**config.mk**
```make
export PLATFORM = asap7
export DESIGN_NAME = fetch_stage_flat
export DESIGN_NICKNAME = d
export VERILOG_FILES = /design/src/rtl/fetch_stage_pkg.sv /design/src/rtl/fetch_stage_if.sv /design/src/rtl/fetch_stage_yadder.sv /design/src/rtl/fetch_stage.sv /design/src/flat_wrapper.sv
export SDC_FILE = /design/constraint.sdc
export NUM_CORES = 1
export LEC_CHECK = 0
export BUFFER_PORTS_ARGS = -buffer_cell BUFx2_ASAP7_75t_R
export CAP_MARGIN = 20
export CORE_MARGIN = 1
export CORE_UTILIZATION = 48
export CORNER = TC
export DETAILED_ROUTE_END_ITERATION = 7
export PLACE_DENSITY = 0.71
export SLEW_MARGIN = 20
export SYNTH_ARGS = -nofsm -noshare
export SYNTH_HDL_FRONTEND = slang
export SYNTH_HIERARCHICAL = 1
export SYNTH_MINIMUM_KEEP_SIZE = 0
export SYNTH_SLANG_ARGS = --single-unit
```
**constraint.sdc**
```tcl
# times in ps, capacitances in fF
create_clock -name clk -period 3970 [get_ports clk]
set_input_delay 198.5 -clock clk [delete_from_list [all_inputs] [get_ports clk]]
set_output_delay 198.5 -clock clk [all_outputs]
set_load 1 [all_outputs]
```
**src/rtl/fetch_stage_pkg.sv**
```systemverilog
// Shared fetch-stage types and constants; ifid_t is also the IF/ID record consumed by decode.
package fetch_stage_pkg;

   localparam logic [31:0] RESET_PC_DEFAULT = 32'h0000_0000;
   localparam logic [31:0] NOP_INSTR        = 32'h0000_0000;
   localparam logic [31:0] PC_INCR          = 32'd4;

   typedef enum logic {
      RUN  = 1'b0,
      HOLD = 1'b1
   } fetch_state_t;

   typedef struct packed {
      logic        valid;
      logic [31:0] pc;
      logic [31:0] pc4;
      logic [31:0] instr;
   } ifid_t;

endpackage

```
**src/rtl/fetch_stage_if.sv**
```systemverilog
// Instruction-memory port between the fetch stage (master) and a stateless memory (slave).
interface fetch_stage_if;

   // A beat completes in any cycle where imem_req=1 and imem_ack=1; imem_rdata is
   // meaningful only in that cycle. The slave keeps no state, so imem_addr may
   // change freely while imem_ack=0.
   logic        imem_req;
   logic [31:0] imem_addr;
   logic        imem_ack;
   logic [31:0] imem_rdata;

   modport master (
      output imem_req,
      output imem_addr,
      input  imem_ack,
      input  imem_rdata
   );

   modport slave (
      input  imem_req,
      input  imem_addr,
      output imem_ack,
      output imem_rdata
   );

endinterface

```
**src/rtl/fetch_stage_yadder.sv**
```systemverilog
// 32-bit ripple-carry adder shared across the CPU datapath.
module yAdder (
   input  logic [31:0] i_a,
   input  logic [31:0] i_b,
   input  logic        i_cin,
   output logic [31:0] o_sum,
   output logic        o_cout
);

   logic w_c;

   always_comb begin
      o_sum = '0;
      w_c   = i_cin;
      for (int i = 0; i < 32; i++) begin
         o_sum[i] = i_a[i] ^ i_b[i] ^ w_c;
         w_c      = (i_a[i] & i_b[i]) | (w_c & (i_a[i] ^ i_b[i]));
      end
      o_cout = w_c;
   end

endmodule

```
**src/rtl/fetch_stage.sv**
```systemverilog
// Instruction-fetch stage: PC register, memory request, one-entry skid buffer and IF/ID register.
module fetch_stage #(
   parameter logic [31:0] RESET_PC  = fetch_stage_pkg::RESET_PC_DEFAULT,
   parameter logic [31:0] NOP_INSTR = fetch_stage_pkg::NOP_INSTR
) (
   input  logic                          clk,
   input  logic                          reset,
   input  logic                          stall_i,
   input  logic                          redirect_i,
   input  logic [31:0]                   redirect_pc_i,
   fetch_stage_if.master                 imem,
   output logic                          ifid_valid_o,
   output logic [31:0]                   ifid_pc_o,
   output logic [31:0]                   ifid_pc4_o,
   output logic [31:0]                   ifid_instr_o,
   output fetch_stage_pkg::fetch_state_t dbg_state_o
);

   import fetch_stage_pkg::*;

   localparam ifid_t IFID_EMPTY = '{valid: 1'b0, pc: 32'h0, pc4: 32'h0, instr: NOP_INSTR};

   fetch_state_t r_state, w_state_next;
   ifid_t        r_ifid, w_ifid_next;
   ifid_t        r_skid, w_skid_next;
   logic [31:0]  r_pc, w_pc_next;
   logic [31:0]  w_pc4;
   logic         w_cout_unused;
   logic         w_unused;
   logic         w_beat;

   yAdder u_pc_adder (
      .i_a    (r_pc),
      .i_b    (PC_INCR),
      .i_cin  (1'b0),
      .o_sum  (w_pc4),
      .o_cout (w_cout_unused)
   );

   // Carry-out is meaningless for PC wrap; redirect targets are word aligned.
   assign w_unused = ^{w_cout_unused, redirect_pc_i[1:0]};

   assign imem.imem_req  = (r_state == RUN);
   assign imem.imem_addr = r_pc;
   assign w_beat         = imem.imem_req & imem.imem_ack;

   always_ff @(posedge clk) begin
      if (reset) begin
         r_state <= RUN;
         r_pc    <= RESET_PC;
         r_ifid  <= IFID_EMPTY;
         r_skid  <= IFID_EMPTY;
      end else begin
         r_state <= w_state_next;
         r_pc    <= w_pc_next;
         r_ifid  <= w_ifid_next;
         r_skid  <= w_skid_next;
      end
   end

   always_comb begin
      w_state_next = r_state;
      w_pc_next    = r_pc;
      w_ifid_next  = r_ifid;
      w_skid_next  = r_skid;

      if (redirect_i) begin
         // Anything acked this cycle belongs to the wrong path and is dropped.
         w_state_next      = RUN;
         w_pc_next         = {redirect_pc_i[31:2], 2'b00};
         w_ifid_next.valid = 1'b0;
         w_ifid_next.instr = NOP_INSTR;
         w_skid_next       = IFID_EMPTY;
      end else begin
         unique case (r_state)
            RUN: begin
               if (w_beat && !stall_i) begin
                  w_ifid_next = '{valid: 1'b1, pc: r_pc, pc4: w_pc4, instr: imem.imem_rdata};
                  w_pc_next   = w_pc4;
               end else if (w_beat && stall_i) begin
                  w_skid_next  = '{valid: 1'b1, pc: r_pc, pc4: w_pc4, instr: imem.imem_rdata};
                  w_pc_next    = w_pc4;
                  w_state_next = HOLD;
               end else if (!stall_i) begin
                  w_ifid_next.valid = 1'b0;
                  w_ifid_next.instr = NOP_INSTR;
               end
            end
            HOLD: begin
               if (!stall_i) begin
                  w_ifid_next  = r_skid;
                  w_skid_next  = IFID_EMPTY;
                  w_state_next = RUN;
               end
            end
            default: w_state_next = RUN;
         endcase
      end
   end

   assign ifid_valid_o = r_ifid.valid;
   assign ifid_pc_o    = r_ifid.pc;
   assign ifid_pc4_o   = r_ifid.pc4;
   assign ifid_instr_o = r_ifid.instr;
   assign dbg_state_o  = r_state;

endmodule

```
**src/flat_wrapper.sv**
```systemverilog
// flat-port wrapper written by rule: the top's interface ports become plain ports
module fetch_stage_flat import fetch_stage_pkg::*;
#(
   parameter logic [31:0] RESET_PC  = fetch_stage_pkg::RESET_PC_DEFAULT,
   parameter logic [31:0] NOP_INSTR = fetch_stage_pkg::NOP_INSTR
)
  (clk, reset, stall_i, redirect_i, redirect_pc_i, ifid_valid_o, ifid_pc_o, ifid_pc4_o, ifid_instr_o, dbg_state_o, imem_imem_req, imem_imem_addr, imem_imem_ack, imem_imem_rdata);
  fetch_stage_if imem_i ();
  input  logic clk;
  input  logic reset;
  input  logic stall_i;
  input  logic redirect_i;
  input  logic [31:0] redirect_pc_i;
  output logic ifid_valid_o;
  output logic [31:0] ifid_pc_o;
  output logic [31:0] ifid_pc4_o;
  output logic [31:0] ifid_instr_o;
  output fetch_stage_pkg::fetch_state_t dbg_state_o;
  output wire logic [$bits(imem_i.imem_req)-1:0] imem_imem_req;
  output wire logic [$bits(imem_i.imem_addr)-1:0] imem_imem_addr;
  input wire logic [$bits(imem_i.imem_ack)-1:0] imem_imem_ack;
  input wire logic [$bits(imem_i.imem_rdata)-1:0] imem_imem_rdata;
  assign imem_imem_req = imem_i.imem_req;
  assign imem_imem_addr = imem_i.imem_addr;
  assign imem_i.imem_ack = imem_imem_ack;
  assign imem_i.imem_rdata = imem_imem_rdata;
  fetch_stage #(.RESET_PC(RESET_PC), .NOP_INSTR(NOP_INSTR)) u_core (.clk(clk), .reset(reset), .stall_i(stall_i), .redirect_i(redirect_i), .redirect_pc_i(redirect_pc_i), .imem(imem_i), .ifid_valid_o(ifid_valid_o), .ifid_pc_o(ifid_pc_o), .ifid_pc4_o(ifid_pc4_o), .ifid_instr_o(ifid_instr_o), .dbg_state_o(dbg_state_o));
endmodule
```
==> flow_summary.toml, run 1 <==
[drt]
drt-pass1-iter-count = 4
vias = 11795
drc = 0
wl_um = 3600
wire_per_inst_um = 2.25
drtIter0Drc = 388
viasPerCell = 7.38
ant_nets = 0

[floorplanning]
die_area_um2 = 426
ios = 200
fp.dieW_um = 20.6
fp.dieH_um = 20.6
rows = 68
initial_core_util_pct = 48.9
core_um2 = 341

[timing]
hold_viol_final = 0
final.setup.tns_ps = 0
layout_setup_ws_ps = 2458
finalClockSkew_ps = 7.57
period_minus_slack_ps = 1512
rsz0062_at_grt = "false"
timing.slew.headroom_pct = 23.9
timing.hold.ws_ps = 57.8
report.final.setup_viol = 0
fin_crit_sh_pct = 38.1
worst_pin_slew_ps = 244
fmax_ghz = 0.661
slew_violations = 0

[critical_path]
critPathCaptureType = "flop"
start_kind = "flop"
path_buf_inv = 31
worstPathRequired_ps = 4046
max_stage_delay_ps = 62
cp_max_fo = 4
setup.worst_path.class = "flop to flop"
timing.reg2reg.setup_slack_ps = 2458
critPathTopFamily = "adder cells"
crit_slowest_cell = "DFFHQNx1"
arrival_ps = 1588

[clocking]
tritoncts = "built"
cts_root_buf = "BUFx4"
postCtsHoldBufs = 0
postCtsSetupBuffers = 0
clk_path_buf_depth = 3
cts_resized = 0
cts_sinks = 227
clock_latency_ps = 100
htree_levels = 1
cts_buffers = 28
clk_pin_slew_ps = 16

[yosys]
avgSynthCellArea_um2 = 0.130
synth_area_um2 = 167
postSynthCellCount = 1281
synth.yosys.warnings = 34

[power]
fin_total_pwr_uw = 163
ir_drop_v = 0.000203
p_per_area_nw_per_um2 = 872
leakagePower_nw = 154

[grt]
grt_pass1_wl_um = 5620
grt_max_degree = 75
gr-total-overflow = 0
grt_pass1_vias = 11065
gr-usage-all-layers_pct = 9.90

[place]
pre_cts_ws_ps = 2459
dp_cells = 1546
place_area_um2 = 178
io_buffer_count = 197
gp_congestion = 0.535
dp_hpwl_um = 2120

[finish]
areaGrowthSynthToFinish_pct = 11.9
stdcell_area_um2 = 186
nets = 1543
layout-drive-gt1-share_pct = 34.0
layoutNonFillerInstCount = 1599
antenna_cells = 0
n_fill_cell = 1718
postLayoutCoreUtil_pct = 54.7

[run_status]
run_status = "finished clean"

[job]
max_cap_violations = 0

[hold_path]
hold_class = "flop to flop"
worst paths after layout:
kind	start	to	cells past startpoint
setup / recovery	u_core/imem.imem_addr[2]	u_core/ifid_pc4_o[31]	64
hold / removal	u_core/ifid_pc4_o[6]	u_core/ifid_pc4_o[6]	1
hold reg to reg	u_core/ifid_pc4_o[6]	u_core/ifid_pc4_o[6]	1
setup reg to reg	u_core/imem.imem_addr[2]	u_core/ifid_pc4_o[31]	64
state kept, by name, indices dropped and copies added, names as in the netlist:
signal / count
u_core/dbg_state_o: 1
u_core/r_skid: 97
u_core/ifid_pc4_o: 32
u_core/ifid_pc_o: 32
u_core/ifid_instr_o: 32
u_core/ifid_valid_o: 1
u_core/imem.imem_addr: 32
routing by layer:
| metal | GRT usage [%] | share of wire (%) | up-vias | wire length, um |
|---|---|---|---|---|
| M7 | 0 | 0 | - | 0 |
| M6 | 0 | 0 | 0 | 0 |
| M5 | 2.31 | 3.4 | 0 | 121 |
| M4 | 2.39 | 8.9 | 140 | 321 |
| M3 | 19.5 | 47 | 671 | 1700 |
| M2 | 24.1 | 41 | 6521 | 1460 |
| M1 | - | - | 4463 | - |
worst reg2reg max path, delay by kind of cell (launching register included):
| kind | cells | stage delay (ps) |
|---|---|---|
| AO/OA/AOI/OAI | 2 | 63 |
| flip-flops | 1 | 62 |
| AND/OR/NAND/NOR | 1 | 12 |
| adder cells (fa/ha/maj) | 30 | 953 |
| buffers and inverters | 31 | 399 |
layout by cell type (no fill, tap or decap), drive strengths merged:
cell type  instances
AND3               1
TIEHI              1
AO221             62
BUF              259
TIELO             32
NAND2            128
FA                32
OA211            100
AOI211            65
AND2               2
OA21              34
INV              257
CKINVDC            1
OR3               96
AOI21             64
DFFHQN           227
AO21              30
OAI21              1
OR2               35
NOR2              36
report_power, final:
group / total, mW / switching [mW] / internal (mW)
clock network: 0.0576 / 0.0246 / 0.0329
logic: 0.0307 / 0.0182 / 0.0124
registers: 0.0743 / 0.00223 / 0.0720
layout make-up:
class                   instances  area, um2  share of cell area [%]
multi-input cells             686       78.4                    42.1
flip-flops and latches        227       66.2                    35.5
repair buffers                209       15.8                    8.49
inverters                     257       13.1                    7.04
clock buffers                  50       7.13                    3.82
well taps                     136       3.97                    2.13
tie cells                      33       1.44                   0.774
clock inverters                 1      0.321                   0.172
No activity file was read; power rests on OpenSTA's default activity.
==> run 2, diff against run 1 <==
Settings changed: PLACE_DENSITY 0.71 to 0.73.
Clock period 3970 ps to 1300 ps, I/O delays scaled along.
==> flow_summary.toml, run 2 (synthesis results as in run 1) <==
[timing]
fin_crit_sh_pct = 114
timing.slew.headroom_pct = 23.2
report.final.setup_viol = 14
period_minus_slack_ps = 1476
fmax_ghz = 0.677
worst_pin_slew_ps = 246
rsz0062_at_grt = "true"
finalClockSkew_ps = 7.41
slew_violations = 0
hold_viol_final = 0
final.setup.tns_ps = -1357
layout_setup_ws_ps = -176

[place]
io_buffer_count = 197
place_area_um2 = 180
gp_congestion = 0.536
dp_hpwl_um = 2170

[power]
ir_drop_v = 0.000781
leakagePower_nw = 159
p_per_area_nw_per_um2 = 2610

[critical_path]
max_stage_delay_ps = 59
cp_max_fo = 2
arrival_ps = 1563
worstReg2RegEnd = "u_core/imem.imem_addr[31]"
timing.reg2reg.setup_slack_ps = -176
reg2reg_from = "u_core/imem.imem_addr[2]"
critPathCaptureType = "flop"
crit_slowest_cell = "DFFHQNx1"
setup.worst_path.class = "flop to flop"
worstPathRequired_ps = 1387
reg2reg_depth = 66
start_kind = "flop"

[clocking]
htree_levels = 1
tritoncts = "built"
clk_path_buf_depth = 3
clock_latency_ps = 99
clk_pin_slew_ps = 16
cts_sinks = 227
cts_root_buf = "BUFx4"
cts_buffers = 27

[floorplanning]
fp.dieH_um = 20.6
fp.dieW_um = 20.6
die_area_um2 = 426
core_um2 = 341
rows = 68
initial_core_util_pct = 48.9
ios = 200

[finish]
layout-drive-gt1-share_pct = 36.5
final_cell_mix = "240 x BUFx2, 226 x DFFHQNx1, 192 x INVx1"
nets = 1596
largest_register = "u_core/r_skid"
final_common_cell = "BUFx2"
largest_reg_flops = 97
antenna_cells = 0
stdcell_area_um2 = 191
areaGrowthSynthToFinish_pct = 14.3

[drt]
viasPerCell = 7.31
drc = 0
drtIter0Drc = 347
drt-pass1-iter-count = 4
wl_um = 3680
vias = 12053
wire_per_inst_um = 2.23
ant_nets = 0

[grt]
gr-usage-all-layers_pct = 10.2
grt_max_degree = 106
grt_pass1_vias = 11280
gr-total-overflow = 0
grt_pass1_wl_um = 5750

[run_status]
run_status = "finished with violations"
failed_checks = "negative setup slack"

[hold_path]
whs_endpoint = "u_core/imem.imem_addr[31]"
hold_class = "primary input to flop"
hp-start = "redirect_pc_i[31]"
min_path_cells = 4

[job]
max_cap_violations = 0
-- run 2: cell count changes in the layout (fill, tap and decap cells not counted), moves of 3 or more --
cell     delta
BUFx2      +32
BUFx3      +11
BUFx6f      +7
NAND2x1     -4
NAND2x2     +4
BUFx4f      +3
-- run 2: final cells by class --
type,instances,area [um2]
fill,1740,151
multi-input combinational,686,78.6
sequential,227,66.2
timing repair buffer,263,20.4
inverter,257,13.1
clock buffer,46,6.63
tap,136,3.97
tie,33,1.44
clock inverter,1,0.0729
-- run 2: worst max-delay path by stage --
stage,depth (start not counted),slack [ps],end,startpoint
after floorplan,65,-140,u_core/imem.imem_addr[31],u_core/imem.imem_addr[2]
after global placement,66,-168,u_core/imem.imem_addr[31],u_core/imem.imem_addr[2]
after detailed placement,66,-181,u_core/imem.imem_addr[31],u_core/imem.imem_addr[2]
after CTS,66,-183,u_core/imem.imem_addr[31],u_core/imem.imem_addr[2]
after global routing,66,-241,u_core/imem.imem_addr[31],u_core/imem.imem_addr[2]
final,66,-176,u_core/imem.imem_addr[31],u_core/imem.imem_addr[2]
-- run 2: repair_timing --
item | in CTS | in global routing
pin swaps | 1 | 4
gates resized for setup | 1 | 8
setup buffers | 5 | 5
endpoints found under the hold margin | 40 | 3
endpoints found under the setup margin | 14 | 17
hold buffers | 33 | 3
-- run 2: worst max-delay path: cells and delay by family, from the launching register on --
family                     cells  cell delay, ps
and+or+nand+nor                1               9
adders and majority gates     30             922
buffers and inverters         33             414
AOI/OAI and AO/OA              2              52
DFF                            1              59
-- run 2: power breakdown --
part           internal, mW  switching [mW]  total (mW)
Sequential            0.220         0.00648       0.226
Clock                0.0932          0.0745       0.168
Combinational        0.0438          0.0584       0.102
-- run 2: stage by stage --
step                      util (%)  setup WS [ps]  instances  total power, mW  hold slack (ps)
after floorplan                  -           -140       1312            0.309             56.4
after global placement        52.7           -168       1558            0.329             58.1
after detailed placement      52.7           -181       1558            0.329             57.9
after CTS                     55.5           -183       1642            0.495            0.569
after global routing          55.9           -241       1649            0.509            0.370
final                         55.9           -176       1649            0.496             4.66
-- run 2: per-layer routing --
| layer | share of wire, % | wire length (um) | up-vias | GRT usage [%] |
|---|---|---|---|---|
| M7 | 0 | 0 | - | 0 |
| M6 | 0 | 0 | 0 | 0 |
| M5 | 3.8 | 138 | 0 | 2.59 |
| M4 | 9.4 | 347 | 161 | 2.31 |
| M3 | 50 | 1830 | 754 | 21.3 |
| M2 | 37 | 1370 | 6571 | 23.3 |
| M1 | - | - | 4567 | - |
